## config.mk

```make
export PLATFORM = ihp-sg13g2
export DESIGN_NAME = systolic_array_load_sequencer
export DESIGN_NICKNAME = d
export VERILOG_FILES = /design/src/rtl/systolic_array_load_sequencer.sv
export SDC_FILE = /design/constraint.sdc
export NUM_CORES = 1
export LEC_CHECK = 0
export BUFFER_PORTS_ARGS = -buffer_cell sg13g2_buf_2
export CORE_MARGIN = 25
export CORE_UTILIZATION = 48
export CTS_BUF_LIST = sg13g2_buf_4 sg13g2_buf_8
export DETAILED_ROUTE_END_ITERATION = 6
export HOLD_SLACK_MARGIN = 0.1
export PLACE_DENSITY = 0.83
export SLEW_MARGIN = 5
export SYNTH_ARGS = -nofsm -noshare
export SYNTH_HDL_FRONTEND = slang
export SYNTH_SLANG_ARGS = --single-unit
```

## constraint.sdc

```tcl
create_clock -name clk -period 1.6 [get_ports clk]
set_input_delay 0.08 -clock clk [delete_from_list [all_inputs] [get_ports clk]]
set_output_delay 0.08 -clock clk [all_outputs]
set_load 0.1 [all_outputs]
```

## src/rtl/systolic_array_load_sequencer.sv

```systemverilog
// systolic_array_load_sequencer
//   Sequences one tile load at a time into a systolic array: an optional
//   weight phase (N rows, gated on the array being drained) followed by an
//   input/partial phase (N rows, gated on the array input FIFO having room).
//   Rows are pulled from an upstream buffer with a valid/ready handshake and
//   replayed one cycle later on the array's registered load strobes.
//
//   Optional build macro: SA_LOAD_SEQ_STALL_CNT_EN
//     Adds stall_drain_cnt / stall_space_cnt, saturating counts of the cycles
//     spent waiting for drained / fifo_has_space.
module systolic_array_load_sequencer #(
    parameter int N   = 4,
    parameter int DW  = 16,
    parameter int GAP = 1
) (
    input  logic                 clk,
    input  logic                 RST,
    // command side
    input  logic                 cmd_valid,
    output logic                 cmd_ready,
    input  logic                 cmd_weights,
    // upstream row buffer
    input  logic                 row_valid,
    output logic                 row_ready,
    input  logic [N*DW-1:0]      row_data,
    input  logic [N*DW-1:0]      row_partial,
    // array status
    input  logic                 drained,
    input  logic                 fifo_has_space,
    // array memory-side load interface
    output logic                 weight_en,
    output logic                 input_en,
    output logic                 partial_en,
    output logic [$clog2(N)-1:0] row_in_en,
    output logic [$clog2(N)-1:0] row_ps_en,
    output logic [N*DW-1:0]      array_in,
    output logic [N*DW-1:0]      array_in_partials,
    // status
    output logic                 busy,
`ifdef SA_LOAD_SEQ_STALL_CNT_EN
    output logic [31:0]          stall_drain_cnt,
    output logic [31:0]          stall_space_cnt,
`endif
    output logic                 done
);

    localparam int             CW       = $clog2(N);
    localparam logic [CW-1:0]  LAST_ROW = CW'(N - 1);
    localparam logic [3:0]     GAP_V    = 4'(GAP);

    localparam logic [2:0] S_IDLE       = 3'd0;
    localparam logic [2:0] S_WAIT_DRAIN = 3'd1;
    localparam logic [2:0] S_WAIT_SPACE = 3'd2;
    localparam logic [2:0] S_LOAD_W     = 3'd3;
    localparam logic [2:0] S_LOAD_IP    = 3'd4;
    localparam logic [2:0] S_FINISH     = 3'd5;

    logic [2:0]      r_state;
    logic [2:0]      w_state_nxt;
    logic [CW-1:0]   r_cnt;
    logic [3:0]      r_gap;
    logic            w_row_ready;
    logic            w_row_hs;
    logic            w_last_row;

    logic            r_weight_en;
    logic            r_input_en;
    logic            r_partial_en;
    logic [CW-1:0]   r_row_in_en;
    logic [CW-1:0]   r_row_ps_en;
    logic [N*DW-1:0] r_array_in;
    logic [N*DW-1:0] r_array_in_partials;
    logic            r_done;

    // Row acceptance: weights stream every cycle, inputs wait out the gap.
    always_comb begin
        // NOTE: every combinational output gets a default first so no path
        // through the case leaves it unassigned, which would infer a latch.
        w_row_ready = 1'b0;
        case (r_state)
            S_LOAD_W:  w_row_ready = 1'b1;
            S_LOAD_IP: w_row_ready = (r_gap == 4'd0);
            default:   w_row_ready = 1'b0;
        endcase
    end

    assign w_row_hs   = row_valid & w_row_ready;
    assign w_last_row = (r_cnt == LAST_ROW);

    // Next-state selection for the load sequence.
    always_comb begin
        w_state_nxt = r_state;
        case (r_state)
            S_IDLE: begin
                if (cmd_valid) begin
                    w_state_nxt = cmd_weights ? S_WAIT_DRAIN : S_WAIT_SPACE;
                end
            end
            S_WAIT_DRAIN: begin
                if (drained) begin
                    w_state_nxt = S_LOAD_W;
                end
            end
            S_WAIT_SPACE: begin
                if (fifo_has_space) begin
                    w_state_nxt = S_LOAD_IP;
                end
            end
            S_LOAD_W: begin
                // the array is known drained here, so no FIFO space check
                if (w_row_hs && w_last_row) begin
                    w_state_nxt = S_LOAD_IP;
                end
            end
            S_LOAD_IP: begin
                if (w_row_hs && w_last_row) begin
                    w_state_nxt = S_FINISH;
                end
            end
            S_FINISH: begin
                if (r_gap == 4'd0) begin
                    w_state_nxt = S_IDLE;
                end
            end
            default: w_state_nxt = S_IDLE;
        endcase
    end

    // State register; reset abandons any command in flight.
    always_ff @(posedge clk) begin
        // NOTE: clocked state always uses non-blocking assignment so every
        // register samples pre-edge values regardless of block ordering.
        if (RST) begin
            r_state <= S_IDLE;
        end else begin
            r_state <= w_state_nxt;
        end
    end

    // Row counter: advances per accepted row and wraps at N (not 2**CW).
    always_ff @(posedge clk) begin
        if (RST) begin
            r_cnt <= '0;
        end else if (w_row_hs) begin
            r_cnt <= w_last_row ? '0 : r_cnt + CW'(1);
        end
    end

    // Gap counter: reloaded by each input row, then drains one per cycle.
    always_ff @(posedge clk) begin
        if (RST) begin
            r_gap <= 4'd0;
        end else if (w_row_hs && (r_state == S_LOAD_IP)) begin
            r_gap <= GAP_V;
        end else if (r_gap != 4'd0) begin
            r_gap <= r_gap - 4'd1;
        end
    end

    // Registered load strobes, indices and data; all zero when idle.
    always_ff @(posedge clk) begin
        // NOTE: the data buses are reset too, since they must read zero in
        // every cycle without a strobe, including the one after reset.
        if (RST) begin
            r_weight_en         <= 1'b0;
            r_input_en          <= 1'b0;
            r_partial_en        <= 1'b0;
            r_row_in_en         <= '0;
            r_row_ps_en         <= '0;
            r_array_in          <= '0;
            r_array_in_partials <= '0;
            r_done              <= 1'b0;
        end else begin
            r_weight_en         <= 1'b0;
            r_input_en          <= 1'b0;
            r_partial_en        <= 1'b0;
            r_row_in_en         <= '0;
            r_row_ps_en         <= '0;
            r_array_in          <= '0;
            r_array_in_partials <= '0;
            r_done              <= (r_state == S_FINISH) && (r_gap == 4'd0);
            if (w_row_hs) begin
                if (r_state == S_LOAD_W) begin
                    r_weight_en <= 1'b1;
                    r_row_in_en <= r_cnt;
                    r_array_in  <= row_data;
                end else begin
                    r_input_en          <= 1'b1;
                    r_partial_en        <= 1'b1;
                    r_row_in_en         <= r_cnt;
                    r_row_ps_en         <= r_cnt;
                    r_array_in          <= row_data;
                    r_array_in_partials <= row_partial;
                end
            end
        end
    end

`ifdef SA_LOAD_SEQ_STALL_CNT_EN
    logic [31:0] r_stall_drain_cnt;
    logic [31:0] r_stall_space_cnt;

    // Saturating stall counters; only reset clears them, never a command.
    always_ff @(posedge clk) begin
        if (RST) begin
            r_stall_drain_cnt <= '0;
            r_stall_space_cnt <= '0;
        end else begin
            if ((r_state == S_WAIT_DRAIN) && !drained && (r_stall_drain_cnt != '1)) begin
                r_stall_drain_cnt <= r_stall_drain_cnt + 32'd1;
            end
            if ((r_state == S_WAIT_SPACE) && !fifo_has_space && (r_stall_space_cnt != '1)) begin
                r_stall_space_cnt <= r_stall_space_cnt + 32'd1;
            end
        end
    end

    assign stall_drain_cnt = r_stall_drain_cnt;
    assign stall_space_cnt = r_stall_space_cnt;
`endif

    assign cmd_ready         = (r_state == S_IDLE);
    assign busy              = (r_state != S_IDLE);
    assign row_ready         = w_row_ready;
    assign weight_en         = r_weight_en;
    assign input_en          = r_input_en;
    assign partial_en        = r_partial_en;
    assign row_in_en         = r_row_in_en;
    assign row_ps_en         = r_row_ps_en;
    assign array_in          = r_array_in;
    assign array_in_partials = r_array_in_partials;
    assign done              = r_done;

endmodule
```

==> results of run 1 <==
worst reg2reg max path: stages, from the launching register on:
cell	delay, ns
dfrbpq_1	0.23
nor3_1	0.18
nand2_1	0.12
nor3_2	0.23
buf_1	0.19
buf_1	0.22
and2_1	0.17
how the worst max path moves through the flow:
stage	start	endpoint	slack (ns)	depth (start not counted)
2_1_floorplan	r_state[2]	busy	0.08	3
5_1_grt	r_gap[0]	array_in_partials[12]	0.05	6
6_report	r_gap[0]	array_in_partials[7]	0.13	6
3_5_place_dp	r_gap[0]	array_in[30]	0.27	7
3_3_place_gp	r_gap[0]	array_in[33]	0.33	7
4_1_cts	r_gap[0]	row_ready	0.21	5
Yosys cell counts:
master	n
buf_16	4
nand4_1	3
dfrbpq_1	144
nor2_1	7
nand2_1	4
o21ai_1	6
a21o_1	1
nand3_1	4
buf_1	14
or2_1	2
xor2_1	1
or4_1	1
a21oi_1	6
buf_4	4
buf_2	6
mux2_1	3
nor4_1	3
nor2_2	1
nand2b_1	2
and3_1	2
tiehi	1
nor3_2	31
a22oi_1	1
and2_1	67
nor4_2	1
inv_1	72
nor3_1	41
cells in the final DEF, fill, tap and decap left out:
cell / netlist / layout
buf_2: 6 / 276
and2_1: 67 / 67
buf_8: 0 / 50
dfrbpq_1: 144 / 144
nor3_2: 31 / 32
nor2_2: 1 / 1
a21o_1: 1 / 1
nor4_2: 1 / 1
nand4_1: 3 / 3
buf_1: 14 / 35
dlygate4sd3_1: 0 / 131
inv_1: 72 / 88
nand3_1: 4 / 4
a22oi_1: 1 / 1
or4_1: 1 / 1
o21ai_1: 6 / 6
nand2b_1: 2 / 2
and3_1: 2 / 2
nand2_1: 4 / 4
tiehi: 1 / 144
xor2_1: 1 / 1
a21oi_1: 6 / 6
nor2_1: 7 / 7
or2_1: 2 / 2
nor3_1: 41 / 40
nor4_1: 3 / 3
mux2_1: 3 / 3
kinds of logic after synthesis:
| family | synth area share |
|---|---|
| buffers and inverters | 0.0801 |
| other | 0.000739 |
| muxes | 0.00554 |
| xor gates and xnor gates | 0.00148 |
| AOI/OAI and AO/OA | 0.0135 |
| DFF | 0.718 |
| and+or+nand+nor | 0.181 |
through the flow:
stage | setup WS (ns) | hold slack [ns] | instances
final | 0.132 | 0.118 | 1055
after detailed placement | 0.270 | 0.231 | 859
after floorplan | 0.0760 | 0.167 | 575
after CTS | 0.214 | 0.104 | 1055
after global routing | 0.0457 | 0.107 | 1055
after global placement | 0.330 | 0.230 | 859
area by class of cell:
cell class / count / share of cell area
clock buffer: 49 / 0.0695
clock inverter: 16 / 0.00523
inverter: 72 / 0.0236
multi-input combinational: 187 / 0.119
sequential: 144 / 0.424
tie: 144 / 0.0628
timing repair buffer: 443 / 0.296
layer usage:
layer / part of all wire / wire [um]
Metal4: 0.077 / 2710
Metal3: 0.38 / 13200
Metal2: 0.55 / 19200
Metal5: 0.00057 / 20
power by group through the flow:
stage | sequential (mW) | clock, mW | combinational, mW
floorplan | 5.15 | 0 | 0.250
global placement | 5.04 | 0 | 0.533
detailed placement | 5.04 | 0 | 0.540
CTS | 5.00 | 3.47 | 0.748
global route | 5.00 | 3.71 | 0.845
finish | 5.00 | 3.54 | 0.798
sequential cells by signal, indices dropped and copies added (netlist names):
signal	cells
row_in_en	2
r_state	3
r_cnt	2
partial_en	1
array_in_partials	64
row_ps_en	2
r_gap	4
array_in	64
weight_en	1
done	1
repair_timing:
item                      in CTS  in global routing
hold buffers                 131                  0
setup buffers                  0                  0
hold endpoints to repair     133                  0
==> impl_metrics.ini, run 1 <==
[clock_network]
root_buffer = buf_8
htree_levels = 5
cts_tree = done
ctsResizeCount = 0
clkTransAtPathRegs_ns = 0.03
clk_latency_ns = 0.30
cts_sinks = 144
clk_path_buf_depth = 3
cts_buffers = 49

[power_and_ir_drop]
p_sw_frac = 0.188
p_sw_mw = 1.76
p_comb_frac = 0.085
pwr-share-seq = 0.536
p_leak_nw = 390
max-vdd-ir-drop_v = 0.00894
p_per_area_nw_per_um2 = 561
power_frac_clock = 0.379
internal-power_mw = 7.58
total_power_mw = 9.34

[logic_synthesis]
syn-cell-area_um2 = 9830
netlist.area_leader.share = 0.718
syn_inst = 432
ys_seq_elements = 144
seq_area_frac_synth = 0.718
ys_warn_count = 1
synth_top_area_cell = dfrbpq_1
yosysUniqueCellTypes = 27
ys_top_cells_by_area = dfrbpq_1 (72%), and2_1 (6.2%), nor3_2 (5.2%), inv_1 (4.0%), nor3_1 (3.8%)
syn_avg_cell_area_um2 = 22.7

[outcome]
violations = max-fanout violations
outcome = finished, violations left

[detailed_routing]
drt-total-wl_mm = 35.1
detail_route.wl_per_cell_um = 33.3
ant_nets = 0
drc = 0
via_per_inst = 5.21
num_vias = 5500
initialDrtViolationCount = 538
drtPass1Iterations = 4

[final_layout]
ff_latch_area_um2 = 7050
design_area_um2 = 16600
n_antenna_cell = 0
fill_cells = 575
area_growth_syn_to_layout_pct = 69.3
layout.nets = 1176
drive_above_1_share = 0.341
multi_input_area_um2 = 1980
utilization = 0.835

[setup_path]
cp_common_cell = buf_1
path_cells = nor3_1 -> nand2_1 -> nor3_2 -> buf_1 -> buf_1 -> and2_1
slowest_stage = dfrbpq_1
critPathBufInv = 2
cpPeakStageDelay_ns = 0.23
rr_endpoint = array_in_partials[7]
reg2regPathDepth = 6
crit_family = simple AND/OR/NAND/NOR gates
worst-setup-path-type = flip-flop to flip-flop
ff2ff_setup_slack_ns = 0.13
critPathMaxFanout = 8
worst_setup_path_end_kind = flip-flop
r2r-start = r_gap[0]
cp.arrival_ns = 1.64
required_ns = 1.78
start_kind = flip-flop

[floorplanning]
initial_core_util = 0.493
rows = 37
die_x_um = 193
die_h_um = 193
tap_cells = 0
die_area_um2 = 37300
core_um2 = 19900
ioPinCount = 274

[min_path]
hold_start = fifo_has_space
whs_path_depth = 4
min_path_type = input port to flip-flop
hold-path-endpoint = r_state[2]

[placed_design]
placed_cell_area_um2 = 13300
port_buffers = 273
place_congestion = 0.653
dp_hpwl_mm = 20.0

[grt]
top_usage_layer = Metal2
use_metal4 = 0.0204
antenna_found_initial = 0
first_global_vias = 5483
track_usage = 0.124
grt_pass1_wl_mm = 48.5
grt_overflow = 0
use_metal3 = 0.158
use_metal2 = 0.341
grt_start_max_net_pins = 17

[timing]
slew_headroom = 0.901
finalCritPeriodShare = 0.917
hold_viol_final = 0
drv_fanout = 1
period_needed_ns = 1.47
fmax_mhz = 681
setup_tns_ns = 0
rsz0062_at_grt = false
fin_skew_ns = 0.00758
slew_violations = 0
setup_viol = 0
worstMarginPinSlew_ns = 0.248

[run]
drv_cap = 0
Note: power is estimated with default switching activity, not from simulation.
==> inputs of run 2 (changes only) <==
CORE_UTILIZATION = 34   (was 48)
PLACE_DENSITY = 0.61   (was 0.83)
==> run 2 against run 1 <==
  * The run still ends with max-fanout violations unresolved
  * Register-to-register slack gained 0.17 ns
  * Sequential cell count is the same
  * Clock power shrank 3%
  * First-iteration DRC count shrank 65%
  * Combinational power shrank 4.0%
  * Hold slack gained 0.12 ns
  * Power shrank 1.6%
  * Critical path type is now flip-flop to output pin
  * Largest cell class unchanged
==> impl_metrics.ini, run 2 (same netlist as run 1, synthesis figures left out) <==
[outcome]
outcome = finished, violations left
violations = max-fanout violations

[detailed_routing]
drc = 0
dr_wl_metal4_um = 378
via_per_inst = 4.40
drt-total-wl_mm = 28.2
ant_nets = 0
num_vias = 4669
metal2Wirelength_mm = 15.3
routed-wl-metal3_mm = 12.5
initialDrtViolationCount = 188
detail_route.wl_per_cell_um = 26.6
drtPass1Iterations = 4

[clock_network]
clk_latency_ns = 0.30
clkTransAtPathRegs_ns = 0.03
cts_sinks = 144
clk_path_buf_depth = 3
cts_buffers = 49
root_buffer = buf_8
cts_tree = done
htree_levels = 5

[final_layout]
fill_cells = 1427
drive_above_1_share = 0.343
layout_commonest_cell = buf_2
n_antenna_cell = 0
area_growth_syn_to_layout_pct = 70.0
final_cell_mix = buf_2 (280), dfrbpq_1 (144), tiehi (144)
utilization = 0.593
layout.nets = 1182

[power_and_ir_drop]
max-vdd-ir-drop_v = 0.00611
power_frac_clock = 0.372
p_sw_mw = 1.60
internal-power_mw = 7.59
pwr-share-seq = 0.544
p_sw_frac = 0.174
p_per_area_nw_per_um2 = 550
p_leak_nw = 861
p_comb_frac = 0.083

[min_path]
whs_path_depth = 5
min_path_type = input port to flip-flop
hold_start = drained
hold-path-endpoint = r_state[0]

[setup_path]
worst-setup-path-type = flip-flop to output pin
ff2ff_setup_slack_ns = 0.30
start_kind = flip-flop
worst_setup_path_end_kind = output pin
rr_endpoint = array_in_partials[63]
required_ns = 1.52
reg2regPathDepth = 6
critPathMaxFanout = 6
r2r-start = r_gap[0]
cp.arrival_ns = 1.31

[timing]
rsz0062_at_grt = false
fin_skew_ns = 0.00689
period_needed_ns = 1.39
setup_viol = 0
fmax_mhz = 718
slew_headroom = 0.905
slew_violations = 0
drv_fanout = 1
hold_viol_final = 0
setup_tns_ns = 0
worstMarginPinSlew_ns = 0.238
finalCritPeriodShare = 0.870

[grt]
grt_pass1_wl_mm = 40.6
grt_start_max_net_pins = 17
antenna_found_initial = 0
track_usage = 0.0775
first_global_vias = 5026
grt_overflow = 0

[floorplanning]
rows = 44
ioPinCount = 274
core_um2 = 28200
tap_cells = 0
initial_core_util = 0.349
die_x_um = 220
die_h_um = 220
die_area_um2 = 48400

[placed_design]
dp_hpwl_mm = 20.6
port_buffers = 273
place_congestion = 0.623

[run]
drv_cap = 0
## run 2: worst max-delay path by stage
stage	depth (start not counted)	startpoint	to
6_report	5	r_gap[0]	row_ready
5_1_grt	5	r_gap[0]	row_ready
4_1_cts	5	r_gap[0]	row_ready
3_5_place_dp	6	r_gap[0]	array_in_partials[63]
3_3_place_gp	6	r_gap[0]	array_in_partials[29]
2_1_floorplan	3	r_state[2]	busy
## run 2: timing repair
action | 4_1_cts | 5_1_grt
gates resized for setup | 0 | 0
hold buffers | 133 | 0
hold endpoints to repair | 134 | 0
setup buffers | 0 | 0
## run 2: cell type report
class,instances,area [um2],area share
flip-flops and latches,144,7050,0.422
repair buffers,449,4990,0.299
multi-input cells,187,1980,0.119
clock buffers,49,1160,0.0692
tie cells,144,1050,0.0625
inverters,72,392,0.0235
clock inverters,16,87.1,0.00521
## run 2: power groups by stage
| stage | Clock (mW) | Sequential (mW) | Combinational (mW) |
|---|---|---|---|
| 3_5_place_dp | 0 | 5.04 | 0.546 |
| 4_1_cts | 3.48 | 5.00 | 0.756 |
| 3_3_place_gp | 0 | 5.04 | 0.541 |
| 5_1_grt | 3.65 | 5.00 | 0.824 |
| 6_report | 3.42 | 5.00 | 0.766 |
| 2_1_floorplan | 0 | 5.15 | 0.250 |
## run 2: per-layer routing
layer   vias to the layer above  GRT usage  part of all wire
Metal2                     2042      0.193              0.54
Metal3                       57      0.124              0.44
Metal5                        -          0           0.00028
Metal4                        4   0.000910             0.013
Metal1                     2566          -                 -
## run 2: critical path, stage by stage, from the launching register on
cell	delay (ns)
dfrbpq_1	0.23
nor4_2	0.18
buf_1	0.18
nand3_1	0.14
nand2_1	0.06
buf_2	0.23
## run 2: per-stage QoR
step                      cells  total power [mW]  setup slack [ns]  hold WS (ns)  instance area, um2
after floorplan             575              5.40            0.0760         0.167               10900
after global placement      863              5.58             0.342         0.231               13300
after detailed placement    863              5.59             0.311         0.231               13300
after CTS                  1061              9.24             0.191         0.219               16700
after global routing       1061              9.48            0.0970         0.241               16700
final                      1061              9.19             0.208         0.234               16700
==> inputs of run 3 (changes only) <==
clock period = 1.69 ns   (was 1.6 ns; I/O delays follow)
==> run 3 against run 2 <==
  * The run still ends with max-fanout violations unresolved
  * Sequential power fell by 5.2%
  * Via count up 0.58%
  * Die area unchanged
  * Setup slack got worse by 0.021 ns
  * Utilization is 0.12 points higher
  * Wire length rose by 0.89%
  * Non-clock buffer count is 1 higher
  * Critical path depth is 2 higher
  * Final cell count is essentially flat
  * Critical path type is now flip-flop to flip-flop
  * Largest power group unchanged
==> impl_metrics.ini, run 3 (same netlist as run 1, synthesis figures left out) <==
[grt]
grt_overflow = 0
track_usage = 0.0777
first_global_vias = 4964
grt_start_max_net_pins = 17
grt_pass1_wl_mm = 40.3
antenna_found_initial = 0

[floorplanning]
die_h_um = 220
initial_core_util = 0.349
die_area_um2 = 48400
die_x_um = 220
core_um2 = 28200
rows = 44
ioPinCount = 274
tap_cells = 0

[clock_network]
cts_tree = done
clk_path_buf_depth = 3
root_buffer = buf_8
htree_levels = 5
cts_sinks = 144
clk_latency_ns = 0.31
ctsResizeCount = 0
cts_buffers = 49
clkTransAtPathRegs_ns = 0.03

[detailed_routing]
ant_nets = 0
drc = 0
initialDrtViolationCount = 204
drt-total-wl_mm = 28.5
detail_route.wl_per_cell_um = 26.8
via_per_inst = 4.42
num_vias = 4696
drtPass1Iterations = 4

[setup_path]
startpoint = r_gap[0]
cp.arrival_ns = 1.69
worst-setup-path-type = flip-flop to flip-flop
rr_endpoint = array_in[2]
endpoint = array_in[2]
ff2ff_setup_slack_ns = 0.19
worst_setup_path_end_kind = flip-flop
slowest_stage = dlygate4sd3_1
crit_family = buffers and inverters
cp.depth = 7
critPathBufInv = 3
cpPeakStageDelay_ns = 0.37
path_cells = nor4_2 -> and3_1 -> o21ai_1 -> buf_2 -> buf_1 -> nor3_2 -> dlygate4sd3_1
required_ns = 1.88
reg2regPathDepth = 7
r2r-start = r_gap[0]
start_kind = flip-flop
critPathMaxFanout = 8

[placed_design]
port_buffers = 273
place_congestion = 0.622
dp_hpwl_mm = 20.1
placed_cell_area_um2 = 13300

[final_layout]
layout.nets = 1183
final_cell_mix = buf_2 (279), dfrbpq_1 (144), tiehi (144)
design_area_um2 = 16700
drive_above_1_share = 0.342
area_growth_syn_to_layout_pct = 70.4
n_antenna_cell = 0
layout_commonest_cell = buf_2

[timing]
worstMarginPinSlew_ns = 0.256
period_needed_ns = 1.50
finalCritPeriodShare = 0.889
hold_viol_final = 0
slew_violations = 0
fin_skew_ns = 0.0179
setup_viol = 0
rsz0062_at_grt = false
drv_fanout = 1
setup_tns_ns = 0
fmax_mhz = 665
slew_headroom = 0.898

[run]
drv_cap = 0

[power_and_ir_drop]
max-vdd-ir-drop_v = 0.00958
p_leak_nw = 869
p_per_area_nw_per_um2 = 521

[min_path]
min_path_type = input port to flip-flop

[outcome]
violations = max-fanout violations
outcome = finished, violations left
## run 3: cell count changes in the layout (fill, tap and decap cells not counted), sizes merged
| cell | previous run | this run |
|---|---|---|
| dlygate4sd3 | 133 | 136 |
| buf | 365 | 363 |
## run 3: worst min path at each step
stage | startpoint | end | slack [ns] | cells after the start
5_1_grt | cmd_valid | r_state[0] | 0.19 | 5
4_1_cts | fifo_has_space | r_state[2] | 0.10 | 4
6_report | cmd_valid | r_state[0] | 0.22 | 5
2_1_floorplan | row_partial[0] | array_in_partials[0] | 0.17 | 1
3_3_place_gp | row_partial[25] | array_in_partials[25] | 0.24 | 2
3_5_place_dp | row_partial[24] | array_in_partials[24] | 0.24 | 2
## run 3: cell type report
cell class	count	area, um2
Fill cell	1384	11400
Sequential cell	144	7050
Timing Repair Buffer	450	5020
Multi-Input combinational cell	187	1980
Clock buffer	49	1160
Tie cell	144	1050
Inverter	72	392
Clock inverter	16	87.1
## run 3: per-layer routing
| metal | vias up | wire [um] | GRT usage |
|---|---|---|---|
| Metal5 | - | 0 | 0 |
| Metal4 | 0 | 350 | 0 |
| Metal3 | 64 | 12700 | 0.124 |
| Metal2 | 2068 | 15500 | 0.195 |
| Metal1 | 2564 | - | - |
## run 3: worst register-to-register path: cells and delay by family, from the launching register on
family | cells | stage delay [ns]
AOI/OAI and AO/OA | 1 | 0.09
buffers and inverters | 3 | 0.62
DFF | 1 | 0.23
and+or+nand+nor | 3 | 0.43
## run 3: per-stage QoR
step	setup WS [ns]	cells	utilization	hold WS, ns	power (mW)
after floorplan	0.161	575	-	0.171	5.11
after global placement	0.377	860	0.471	0.235	5.28
after detailed placement	0.310	860	0.471	0.236	5.29
after CTS	0.0493	1060	0.593	0.104	8.76
after global routing	0.0609	1062	0.594	0.187	9.01
final	0.187	1062	0.594	0.220	8.72
## run 3: report_power, final
part	switching, mW	internal (mW)	total, mW
sequential	0.0328	4.70	4.74
clock	1.11	2.15	3.26
combinational	0.391	0.334	0.725
total	1.54	7.18	8.72
## run 3: what timing repair did
item                                    in CTS  in global routing
endpoints found under the setup margin       0                  1
hold buffers                               135                  1
setup buffers                                0                  1
hold endpoints to repair                   134                  1
